### src/rtl/arcade_input_pkg.sv
// Shared types and constants for the arcade input mapper.
package arcade_input_pkg;

  typedef enum logic [0:0] {
    ST_IDLE = 1'b0,
    ST_SCAN = 1'b1
  } scan_state_e;

  // ps2_key layout: {toggle, pressed, code[8:0]}
  localparam int unsigned KEY_W           = 11;
  localparam int unsigned CODE_W          = 9;
  localparam int unsigned KEY_TOGGLE_BIT  = 10;
  localparam int unsigned KEY_PRESSED_BIT = 9;

  localparam int unsigned JOY_IDX_W = 5;
  localparam logic [JOY_IDX_W-1:0] JOY_NONE = 5'h1F;

  typedef struct packed {
    logic              pressed;
    logic [CODE_W-1:0] code;
  } key_evt_t;

  // Extract the press/code payload from a raw ps2_key word.
  function automatic key_evt_t key_evt(input logic [KEY_W-1:0] key);
    key_evt_t e;
    e.pressed = key[KEY_PRESSED_BIT];
    e.code    = key[CODE_W-1:0];
    return e;
  endfunction

endpackage

### src/rtl/input_pulse_stretch.sv
// Holds a button asserted for at least PULSE_CYC clocks after each rising edge.
module input_pulse_stretch #(
  parameter int unsigned PULSE_CYC = 250000,
  localparam int unsigned CW = (PULSE_CYC > 0) ? $clog2(PULSE_CYC + 1) : 1
) (
  input  logic clk_sys,
  input  logic RESET_n,
  input  logic raw,
  output logic level_c
);

  logic          raw_q;
  logic [CW-1:0] cnt_q;

  // Reload on every rising edge of raw, otherwise count down to zero.
  always_ff @(posedge clk_sys or negedge RESET_n) begin
    if (!RESET_n) begin
      raw_q <= 1'b0;
      cnt_q <= '0;
    end else begin
      raw_q <= raw;
      if (raw && !raw_q) begin
        cnt_q <= CW'(PULSE_CYC);
      end else if (cnt_q != '0) begin
        cnt_q <= cnt_q - CW'(1);
      end
    end
  end

  assign level_c = raw | (cnt_q != '0);

endmodule

### src/rtl/arcade_input_mapper.sv
// Maps PS/2 key events through a programmable table onto arcade buttons,
// merged with joystick bits, optionally stretched, then registered out.
module arcade_input_mapper
  import arcade_input_pkg::*;
#(
  parameter int unsigned NUM_BTN   = 8,
  parameter int unsigned MAP_DEPTH = 16,
  parameter int unsigned JOY_W     = 16,
  parameter logic [NUM_BTN*JOY_IDX_W-1:0] JOY_IDX = {NUM_BTN{JOY_NONE}},
  parameter logic [NUM_BTN-1:0] TOGGLE_MASK = '0,
  parameter logic [NUM_BTN-1:0] PULSE_MASK  = '0,
  parameter int unsigned PULSE_CYC = 250000,
  parameter bit ACTIVE_LOW = 1'b1,
  localparam int unsigned AW = (MAP_DEPTH > 1) ? $clog2(MAP_DEPTH) : 1,
  localparam int unsigned BW = (NUM_BTN > 1) ? $clog2(NUM_BTN) : 1
) (
  input  logic               clk_sys,
  input  logic               RESET_n,
  input  logic [KEY_W-1:0]   ps2_key,
  input  logic [JOY_W-1:0]   joy_0,
  input  logic [JOY_W-1:0]   joy_1,
  input  logic               map_wr,
  input  logic [AW-1:0]      map_addr,
  input  logic               map_valid,
  input  logic [CODE_W-1:0]  map_code,
  input  logic [BW-1:0]      map_btn,
  input  logic               ovf_clr,
  output logic [NUM_BTN-1:0] btn_out,
  output logic [NUM_BTN-1:0] key_state,
  output logic               busy,
  output logic               overflow
);

  scan_state_e        state_q, state_d;
  logic [AW-1:0]      idx_q, idx_d;
  key_evt_t           cur_q, cur_d;
  key_evt_t           pend_q, pend_d;
  logic               pend_valid_q, pend_valid_d;
  logic               overflow_d;
  logic [NUM_BTN-1:0] key_state_d;
  logic               armed_q, tog_q;
  logic               event_c, hit_c, last_c, ovf_set_c;

  logic               map_valid_q [MAP_DEPTH];
  logic [CODE_W-1:0]  map_code_q  [MAP_DEPTH];
  logic [BW-1:0]      map_btn_q   [MAP_DEPTH];

  logic [JOY_W-1:0]   joy0_q, joy1_q;
  logic [NUM_BTN-1:0] raw_c, stretched_c;

  // Track the toggle bit; the first clock after reset only primes the copy.
  always_ff @(posedge clk_sys or negedge RESET_n) begin
    if (!RESET_n) begin
      armed_q <= 1'b0;
      tog_q   <= 1'b0;
    end else begin
      armed_q <= 1'b1;
      tog_q   <= ps2_key[KEY_TOGGLE_BIT];
    end
  end

  assign event_c = armed_q & (ps2_key[KEY_TOGGLE_BIT] ^ tog_q);

  // Key map table; a write lands at the edge, so the scan reads the old entry.
  always_ff @(posedge clk_sys or negedge RESET_n) begin
    if (!RESET_n) begin
      for (int i = 0; i < MAP_DEPTH; i++) begin
        map_valid_q[i] <= 1'b0;
        map_code_q[i]  <= '0;
        map_btn_q[i]   <= '0;
      end
    end else begin
      for (int i = 0; i < MAP_DEPTH; i++) begin
        if (map_wr && (map_addr == AW'(i))) begin
          map_valid_q[i] <= map_valid;
          map_code_q[i]  <= map_code;
          map_btn_q[i]   <= map_btn;
        end
      end
    end
  end

  // FSM state register.
  always_ff @(posedge clk_sys or negedge RESET_n) begin
    if (!RESET_n) begin
      state_q <= ST_IDLE;
    end else begin
      state_q <= state_d;
    end
  end

  // Scan datapath registers and registered status outputs.
  always_ff @(posedge clk_sys or negedge RESET_n) begin
    if (!RESET_n) begin
      idx_q        <= '0;
      cur_q        <= '0;
      pend_q       <= '0;
      pend_valid_q <= 1'b0;
      key_state    <= '0;
      overflow     <= 1'b0;
      busy         <= 1'b0;
    end else begin
      idx_q        <= idx_d;
      cur_q        <= cur_d;
      pend_q       <= pend_d;
      pend_valid_q <= pend_valid_d;
      key_state    <= key_state_d;
      overflow     <= overflow_d;
      busy         <= (state_d == ST_SCAN);
    end
  end

  // Next-state, scan sequencing, pending buffer and button updates.
  always_comb begin
    state_d      = state_q;
    idx_d        = idx_q;
    cur_d        = cur_q;
    pend_d       = pend_q;
    pend_valid_d = pend_valid_q;
    key_state_d  = key_state;
    ovf_set_c    = 1'b0;
    hit_c        = map_valid_q[idx_q] && (map_code_q[idx_q] == cur_q.code);
    last_c       = (idx_q == AW'(MAP_DEPTH - 1));

    case (state_q)
      ST_IDLE: begin
        if (pend_valid_q) begin
          state_d      = ST_SCAN;
          idx_d        = '0;
          cur_d        = pend_q;
          pend_valid_d = 1'b0;
          ovf_set_c    = event_c;
        end else if (event_c) begin
          state_d = ST_SCAN;
          idx_d   = '0;
          cur_d   = key_evt(ps2_key);
        end
      end

      ST_SCAN: begin
        if (hit_c) begin
          for (int b = 0; b < NUM_BTN; b++) begin
            if (map_btn_q[idx_q] == BW'(b)) begin
              if (TOGGLE_MASK[b]) begin
                key_state_d[b] = key_state[b] ^ cur_q.pressed;
              end else begin
                key_state_d[b] = cur_q.pressed;
              end
            end
          end
        end

        if (event_c) begin
          if (pend_valid_q) begin
            ovf_set_c = 1'b1;
          end else begin
            pend_valid_d = 1'b1;
            pend_d       = key_evt(ps2_key);
          end
        end

        if (last_c) begin
          if (pend_valid_q) begin
            idx_d        = '0;
            cur_d        = pend_q;
            pend_valid_d = 1'b0;
          end else begin
            state_d = ST_IDLE;
          end
        end else begin
          idx_d = idx_q + AW'(1);
        end
      end

      default: state_d = ST_IDLE;
    endcase

    overflow_d = (overflow & ~ovf_clr) | ovf_set_c;
  end

  // Joystick inputs registered once before merging.
  always_ff @(posedge clk_sys or negedge RESET_n) begin
    if (!RESET_n) begin
      joy0_q <= '0;
      joy1_q <= '0;
    end else begin
      joy0_q <= joy_0;
      joy1_q <= joy_1;
    end
  end

  logic unused_joy_c;
  assign unused_joy_c = ^{joy0_q, joy1_q};

  // Per-button merge of keyboard and joystick, with optional stretch.
  for (genvar b = 0; b < NUM_BTN; b++) begin : g_btn
    localparam int unsigned IDX = 32'(JOY_IDX[b*JOY_IDX_W +: JOY_IDX_W]);
    logic joy_c;

    if ((IDX == 32'(JOY_NONE)) || (IDX >= JOY_W)) begin : g_nojoy
      assign joy_c = 1'b0;
    end else begin : g_joy
      assign joy_c = joy0_q[IDX] | joy1_q[IDX];
    end

    assign raw_c[b] = key_state[b] | joy_c;

    if (PULSE_MASK[b]) begin : g_stretch
      input_pulse_stretch #(
        .PULSE_CYC(PULSE_CYC)
      ) u_stretch (
        .clk_sys(clk_sys),
        .RESET_n(RESET_n),
        .raw    (raw_c[b]),
        .level_c(stretched_c[b])
      );
    end else begin : g_pass
      assign stretched_c[b] = raw_c[b];
    end
  end

  // Final registered buttons in the board's polarity.
  always_ff @(posedge clk_sys or negedge RESET_n) begin
    if (!RESET_n) begin
      btn_out <= {NUM_BTN{ACTIVE_LOW}};
    end else begin
      btn_out <= ACTIVE_LOW ? ~stretched_c : stretched_c;
    end
  end

endmodule

### config.mk
export PLATFORM = asap7
export DESIGN_NAME = arcade_input_mapper
export DESIGN_NICKNAME = d
export VERILOG_FILES = /design/src/rtl/arcade_input_pkg.sv /design/src/rtl/input_pulse_stretch.sv /design/src/rtl/arcade_input_mapper.sv
export SDC_FILE = /design/constraint.sdc
export NUM_CORES = 1
export LEC_CHECK = 0
export BUFFER_PORTS_ARGS = -buffer_cell BUFx2_ASAP7_75t_R
export CAP_MARGIN = 20
export CORE_MARGIN = 1
export CORE_UTILIZATION = 55
export CORNER = TC
export DETAILED_ROUTE_END_ITERATION = 8
export PLACE_DENSITY = 0.75
export RECOVER_POWER = 25
export SLEW_MARGIN = 20
export SYNTH_ARGS = -nofsm -noshare
export SYNTH_HDL_FRONTEND = slang
export SYNTH_SLANG_ARGS = --single-unit
export TNS_END_PERCENT = 30
### constraint.sdc
# times in ps, capacitances in fF
create_clock -name clk_sys -period 425 [get_ports clk_sys]
set_clock_uncertainty 5 [all_clocks]
set_input_delay 42.5 -clock clk_sys [delete_from_list [all_inputs] [get_ports clk_sys]]
set_output_delay 42.5 -clock clk_sys [all_outputs]
set_load 1 [all_outputs]
# ---- Word level (Yosys, flattened, before mapping)
# Cells that the tools add are included.
dict set report word_totals {
  input_bits 64
  output_inout_bits 18
  word_cells 167
  register_bits 253
}
dict set report classes {
  order_cmp 1
  add_sub_neg 1
  eq_ne 28
  reduce_logical 30
  bitwise_logic 9
  muxes 31
}
# operator count
set ops {}
lappend ops {{$mux 10} 4}
lappend ops {{$bmux 9 s4} 1}
lappend ops {{$eq 4x4->1 const B} 9}
lappend ops {{$reduce_and 3->1} 10}
lappend ops {{$pmux 10 s2} 1}
lappend ops {{$mux 9} 2}
lappend ops {{$logic_and 1x1->1} 17}
lappend ops {{$eq 4x3->1 const B} 4}
lappend ops {{$mux 4} 4}
lappend ops {{$bmux 3 s4} 1}
lappend ops {{$eq 3x3->1 const B} 4}
lappend ops {{$mux 1} 11}
lappend ops {{$eq 9x9->1} 1}
lappend ops {{$eq 4x2->1 const B} 2}
lappend ops {{$not 8->8} 1}
lappend ops {{$pmux 4 s2} 1}
lappend ops {{$eq 3x2->1 const B} 2}
lappend ops {{$mux 3} 2}
lappend ops {{$ne 3x3->1 const B} 2}
lappend ops {{$pmux 1 s2} 3}
lappend ops {{$ge 5x5->1 const B} 1}
lappend ops {{$not 4->5} 1}
lappend ops {{$add 4x1->4 const B} 1}
lappend ops {{$bmux 1 s4} 1}
lappend ops {{other kinds (10)} 14}

# ---- Depth between registers and ports, before layout
# Gate-level depths: netlist (run 1).
dict set report logic_depth {
  depth_word 7
  depth_mapped 12
  ltp_nobuf 8
}

# ---- Worst setup path after synthesis (run 1)
# No wires, ideal clock.
dict set report synth_timing {
  path_kind {register to register}
  startpoint {register idx_q[0]}
  endpoint {register key_state[0]}
  path_buffers 3
  setup_time_ps 8.2
  slack_ps 50.4
  t_required_ps 411.8
  path_stages_with_launch 11
  arrival_ps 361.4
  cell_sequence {DFFASRHQNx1 -> BUFx6f -> BUFx2 -> OA211x2 -> OA33x2 -> NAND3x1 -> AND4x1 -> AND5x2 -> BUFx12f -> AND4x1 -> AOI21x1}
}
dict set report synth_via {
  elab_chain_len 7
}
# item line_no
set synth_lines {}
lappend synth_lines {{from (decl)} arcade_input_mapper.sv:35} ;# logic [AW-1:0] idx_q, idx_d;
lappend synth_lines {{from (signal assigned)} arcade_input_mapper.sv:103} ;# idx_q <= idx_d;
lappend synth_lines {{$not 4->5 (not written as such) (*)} {arcade_input_mapper.sv:122, arcade_input_mapper.sv:143}}
lappend synth_lines {{$bmux 9 s4} arcade_input_mapper.sv:122} ;# hit_c = map_valid_q[idx_q] && (map_code_q[idx_q] == cur_q.code);
lappend synth_lines {{$mux 9 (not written as such) (2 in a row)} arcade_input_mapper.sv:122}
lappend synth_lines {{$eq 9x9->1} arcade_input_mapper.sv:122}
lappend synth_lines {{$logic_and 1x1->1} arcade_input_mapper.sv:122}
lappend synth_lines {{$reduce_and 3->1 (no line) (*)} -}
lappend synth_lines {{to (signal assigned)} arcade_input_mapper.sv:107} ;# key_state <= key_state_d;
lappend synth_lines {{to (decl)} arcade_input_mapper.sv:29} ;# output logic [NUM_BTN-1:0] key_state,
# Every way passes the cells marked *; elsewhere a longest branch is shown, timed or not. The select of a mux whose other input is x is not followed.
# A chain may end at the register's enable or synchronous reset.

# ---- Worst setup path in the final report (run 1)
# Ends and elaborated chain as after synthesis.

==> flow_summary.ini, run 1 <==
[sta]
fin_tns_setup_ps = 0
maxSlewHeadroom_pct = -61.07
min_period_over_period_pct = 98.64
slew_viol_final = 108
fin_crit_ps = 419.2
setup_viol = 0
tightestPinTransition_ps = 515.4
hold_viol = 0
whs_ps = 5.413
grt_setup_unrepaired = no
max_freq_mhz = 2385

[detailed_routing]
dr_total_vias = 13630
vias_per_cell = 7.460
wl_per_cell_um = 2.374
first_iter_violations = 365
wl_m3_um = 2216
drc_errors = 0
wl_m2_um = 1467
drtAntennaViolNets = 0
m4WireLength_um = 571
routed_wl_um = 4338
drt-pass1-iter-count = 4

[place]
place_congestion = 0.5749
io_buffers = 49
dp_hpwl_um = 2694

[run_status]
status = finished with violations
violations = capacitance limit, slew limit

[pwr]
p_leak_nw = 150.8
cellPowerDensity_nw_per_um2 = 13970
ir_drop_mv = 4.938

[synth]
syn_inst = 1300
synth_simple_gate_area_share_pct = 19.86
synth-xor-area-share_pct = 0.1663
synth_compound_area_share_pct = 23.73
synth_seq_cells = 253
synth.avg_cell_area_um2 = 0.1483
synth_fa_ha_area_share_pct = 0
synth_comb_area_leader = compound AO/OA/AOI/OAI gates
yosysWarningCount = 1
ys_seq_area_share_pct = 49.74
syn_area_um2 = 192.8
synth_cell_types = 37

[setup_path]
critPathKind = reg2reg
endpoint_kind = flip-flop
cp.arrival_ps = 510
worstPathMaxFanout = 36
crit_required_ps = 516
start_kind = flip-flop
ff2ff_path_depth = 12

[finish]
post-route-util_pct = 64.63
syn_to_final_growth_pct = 16.66
final_nets = 1730
n_antenna_cell = 0
layout-drive-gt1-share_pct = 30.61
fill_cells = 1764

[clock_tree]
clockRootBuffer = BUFx4
numCtsBuffers = 30
cts_sinks = 253
clockBufferDepth = 3
htreeDepth = 1
clock_latency_ps = 105
cts_tree = built
path_clk_slew_ps = 17

[die]
num_rows = 69
ioPinCount = 82
fp.dieW_um = 20.72
die_h_um = 20.72
die-area_um2 = 429.5
start_util_pct = 55.40
core_um2 = 348.1

[global_route]
grt_pass1_vias = 11860
grt_start_max_net_pins = 108
grtUsageTotal_pct = 12.02
overflow = 0
grt_pass1_wl_um = 6600

[min_path]
min_delay_path_depth = 6
worstHoldPathType = in2reg

[job]
drv_cap = 1
==> report_power, final <==
part	switching, mW	internal (mW)
Clock	0.259	0.389
Sequential	0.150	0.898
Combinational	0.722	0.725
==> cells by family after synthesis <==
group | after synthesis
XOR/XNOR | 2
buffers and inverters | 186
AO/OA/AOI/OAI | 436
flip-flops | 253
AND/OR/NAND/NOR | 422
other | 1
==> cell usage after synthesis <==
cell         number  area share, %
OA22x2            6           0.45
OR2x2            26            1.2
XOR2x2            1          0.083
AND4x1           23            1.2
OA211x2          61            3.7
AND3x1            4           0.18
NAND3x1          10           0.83
BUFx3             5           0.23
OAI21x1          21            1.3
XNOR2x2           1          0.083
AND5x1            2           0.12
AOI21x1          28            1.7
AND5x2            1           0.15
AO32x1            2           0.12
AO33x2            5           0.38
INVx1            78            1.8
NAND2x1         186            8.4
DFFASRHQNx1     253             50
OR4x1             2           0.11
OA33x2            6           0.45
BUFx4f            3           0.18
OR4x2             1          0.060
AOI211x1          7           0.64
OA221x2           1           0.12
BUFx12f           3           0.41
AO221x1           7           0.53
AND2x2           41            1.9
INVx2             1          0.030
TIEHIx1           1          0.023
OA21x2          123            6.5
AO21x1          162            7.3
BUFx2            89            3.4
OR3x1            13           0.59
BUFx6f            6           0.45
NOR2x1          113            5.1
OAI22x1           7           0.53
INVx4             1          0.045
==> registers in the layout (all words and copies together), names as in the netlist <==
name          flops
pend_q           10
busy              1
pend_valid_q      1
map_valid_q      16
armed_q           1
idx_q             4
key_state         8
map_code_q      144
btn_out           8
overflow          1
tog_q             1
cur_q            10
map_btn_q        48
==> critical path, stage by stage (launching register included) <==
cell         delay [ps]
DFFASRHQNx1          61
BUFx10               31
BUFx12f              22
BUFx12f              25
NAND2x1              21
OA211x2              28
OR3x1                24
AO21x1               23
AND4x1               33
AND5x2               49
BUFx6f               26
AND4x1               34
AOI21x1              11
==> stage by stage <==
stage          cells  total power, mW  cell area (um^2)  worst slack [ps]
2_1_floorplan   1553            2.195             203.9             50.36
3_3_place_gp    1683            2.375             208.2             9.163
3_5_place_dp    1683            2.388             208.2             7.493
4_1_cts         1813            3.055             222.6             4.790
5_1_grt         1827            3.236             225.0             1.732
6_report        1827            3.143             225.0             5.773
==> cells in the final DEF, fill, tap and decap left out, types with 2 or more instances in the layout <==
cell type | netlist | routed
INVx1 | 78 | 78
AOI211x1 | 7 | 7
BUFx6f | 6 | 17
DFFASRHQNx1 | 253 | 253
AOI21x1 | 28 | 28
OAI21x1 | 21 | 21
NAND2x1 | 186 | 186
OAI22x1 | 7 | 7
OA22x2 | 6 | 6
AND3x1 | 4 | 4
NOR2x1 | 113 | 113
OA211x2 | 61 | 61
BUFx4 | 0 | 3
BUFx2 | 89 | 133
INVx3 | 0 | 3
OA33x2 | 6 | 6
OR2x2 | 26 | 26
TIEHIx1 | 1 | 254
AO21x1 | 162 | 162
BUFx4f | 3 | 3
BUFx12f | 3 | 6
BUFx10 | 0 | 10
AND5x1 | 2 | 2
BUFx3 | 5 | 31
OR4x1 | 2 | 2
AND4x1 | 23 | 23
BUFx8 | 0 | 36
OR3x1 | 13 | 13
NAND3x1 | 10 | 10
AO32x1 | 2 | 2
AO221x1 | 7 | 7
AND2x2 | 41 | 41
OA21x2 | 123 | 123
AO33x2 | 5 | 5
==> cell type report <==
type / instances / area (um^2) / area share, %
Clock buffer: 52 / 8.602 / 3.824
Inverter: 80 / 3.849 / 1.711
Tie cell: 254 / 11.11 / 4.939
Timing Repair Buffer: 187 / 16.85 / 7.492
Multi-Input combinational cell: 860 / 84.39 / 37.51
Sequential cell: 253 / 95.91 / 42.63
Clock inverter: 3 / 0.2187 / 0.09722
Tap cell: 138 / 4.024 / 1.789
==> metal layers <==
metal / vias up / global-route usage (%) / part of all wire, %
M7: - / 0 / 0
M6: 0 / 0 / 0.12
M5: 2 / 1.853 / 1.8
M4: 79 / 2.336 / 13
M3: 1019 / 25.49 / 51
M2: 7659 / 29.02 / 34
M1: 4870 / - / -
==> path summary, 6_finish.rpt <==
path / from / end / slack, ps
max: idx_q[0]$_DFFE_PN0P_ / key_state[0]$_DFFE_PN0P_ / 6
min: map_code[5] / map_code_q[23]$_DFFE_PN0P_ / 5
max reg2reg: idx_q[0]$_DFFE_PN0P_ / key_state[0]$_DFFE_PN0P_ / 6
min reg2reg: key_state[3]$_DFFE_PN0P_ / btn_out[3]$_DFF_PN1_ / 46
max in group asynchronous: RESET_n / map_code_q[122]$_DFFE_PN0P_ / 165
min in group asynchronous: RESET_n / btn_out[0]$_DFF_PN1_ / 33
==> what timing repair did <==
item / CTS / global route
endpoints found under the hold margin: 345 / 5
endpoints found under the setup margin: 0 / 8
setup buffers: 0 / 8
hold buffers: 75 / 1
(Power assumes the default switching activity.)
==> inputs of run 2 (changes only) <==
CTS_BUF_LIST = BUFx8_ASAP7_75t_R   (was unset)
==> run 2 against run 1 <==
Against the previous run: the flow finishes with violations (slew limit); non-clock buffer count decreased by 36; largest power group unchanged; die area unchanged; global-route usage is 0.18 points lower; critical endpoint unchanged; maximum frequency is 0.85% lower; critical path type unchanged; largest cell class unchanged; cell count is 2.0% lower; sequential power about the same; hold slack gained 1.8 ps; setup slack got worse by 3.6 ps.
==> flow_summary.ini, run 2 (synthesis results as in run 1) <==
[run_status]
status = finished with violations
violations = slew limit

[detailed_routing]
vias_per_cell = 7.511
wl_m3_um = 2169
drt-pass1-iter-count = 4
dr_total_vias = 13450
m4WireLength_um = 570
drc_errors = 0
drtAntennaViolNets = 0
first_iter_violations = 380
wl_per_cell_um = 2.393
wl_m2_um = 1462
routed_wl_um = 4286

[setup_path]
path_depth = 11
max_stage_delay_ps = 69
r2r-start = idx_q[0]$_DFFE_PN0P_
endpoint_kind = flip-flop
cp.arrival_ps = 495
crit_chain = BUFx10 -> BUFx12f -> NAND2x2 -> OA211x2 -> OA33x2 -> NAND3x1 -> AND4x1 -> AND5x2 -> BUFx6f -> AND4x1 -> AOI21x1
crit_start = idx_q[0]$_DFFE_PN0P_
endpoint = key_state[0]$_DFFE_PN0P_
cpMaxStageDelayCell = DFFASRHQNx1
cp_top_family = simple AND/OR/NAND/NOR gates
crit_required_ps = 498
crit_top_cell = AND4x1
worstPathMaxFanout = 8
r2r-end = key_state[0]$_DFFE_PN0P_
ff2ff_path_depth = 11
rrSetupSlack_ps = 2
critPathBufInv = 3
start_kind = flip-flop
critPathKind = reg2reg

[sta]
hold_viol = 0
fin_crit_ps = 422.8
setup_ws_ps = 2.168
tightestPinTransition_ps = 348.0
max_freq_mhz = 2365
slew_viol_final = 66
whs_ps = 7.236
grt_setup_unrepaired = yes
maxSlewHeadroom_pct = -8.743
setup_viol = 0
min_period_over_period_pct = 99.49

[clock_tree]
clockRootBuffer = BUFx8
htreeDepth = 1
cts_sinks = 253
clockBufferDepth = 3
cts_tree = built
path_clk_slew_ps = 16
numCtsBuffers = 30
clock_latency_ps = 86

[die]
ioPinCount = 82
fp.dieW_um = 20.72
die_h_um = 20.72
start_util_pct = 55.40
core_um2 = 348.1
die-area_um2 = 429.5
num_rows = 69

[min_path]
min_from = ps2_key[10]
worstHoldPathType = in2reg

[finish]
layout-drive-gt1-share_pct = 28.86
n_antenna_cell = 0
layout.cells.most_common = TIEHIx1
fill_cells = 1777
largest_register_ffs = 144
most-common-layout-cells = 254 x TIEHIx1, 253 x DFFASRHQNx1, 185 x NAND2x1, 162 x AO21x1, 123 x OA21x2
largestRegisters = map_code_q (144), map_btn_q (48), map_valid_q (16)
syn_to_final_growth_pct = 14.85
top_register = map_code_q
final_nets = 1694

[place]
dp_slack_ps = 7.493
place_congestion = 0.5749
io_buffers = 49
dp_hpwl_um = 2694

[job]
drv_cap = 0

[global_route]
grt_pass1_vias = 11720
overflow = 0
grt_pass1_wl_um = 6508
grt_start_max_net_pins = 66
grtUsageTotal_pct = 11.84

[pwr]
p_leak_nw = 147.0
ir_drop_mv = 4.871
cellPowerDensity_nw_per_um2 = 13720
power_mw = 3.039
[run 2: cell types whose count changed in the layout (fill, tap and decap cells not counted), sizes merged]
cell     change
BUF         -49
CKINVDC      -1
INV         +14
[run 2: what timing repair did]
action | in CTS | in global routing
endpoints found under the setup margin | 0 | 8
resized for setup | 0 | 31
endpoints found under the hold margin | 316 | 0
hold buffers | 43 | 0
setup buffers | 0 | 1
[run 2: per-layer routing]
metal	global-route usage, %	share of wire, %
M3	24.90	51
M4	2.057	13
M6	0	0
M2	28.95	34
M7	0	0
M5	1.994	2.0
[run 2: cell type report]
type	count	area, um^2	share of cell area, %
repair buffers	151	14.59	6.590
flip-flops and latches	253	95.91	43.30
clock inverters	16	0.9040	0.4082
inverters	80	3.660	1.652
tie cells	254	11.11	5.016
clock buffers	39	6.823	3.081
multi-input cells	860	84.45	38.13
well taps	138	4.024	1.817
[run 2: through the flow]
stage,instance area [um^2],utilization (%),setup TNS [ps],std cells
detailed placement,208.2,59.81,0,1683
global placement,208.2,59.81,0,1683
CTS,219.0,62.93,0,1781
global route,221.5,63.63,-5.748,1791
finish,221.5,63.63,0,1791
floorplan,203.9,-,0,1553
[run 2: worst min-delay path by stage]
stage	end	slack, ps	cells past startpoint
5_1_grt	tog_q$_DFF_PN0_	3	4
3_3_place_gp	tog_q$_DFF_PN0_	45	1
2_1_floorplan	btn_out[0]$_DFF_PN1_	11	0
4_1_cts	tog_q$_DFF_PN0_	3	4
3_5_place_dp	tog_q$_DFF_PN0_	45	1
6_report	tog_q$_DFF_PN0_	7	4
[run 2: worst register-to-register path, stage delays in order, from the launching register on]
cell and delay (ps):
DFFASRHQNx1 69, BUFx10 35, BUFx12f 36, NAND2x2 9, OA211x2 38, OA33x2 44, NAND3x1 19, AND4x1 40
AND5x2 47, BUFx6f 27, AND4x1 34, AOI21x1 11
[run 2: power breakdown]
part / internal, mW / switching, mW / total, mW
combinational: 0.702 / 0.711 / 1.41
clock: 0.318 / 0.259 / 0.577
sequential: 0.897 / 0.151 / 1.05
total: 1.92 / 1.12 / 3.04
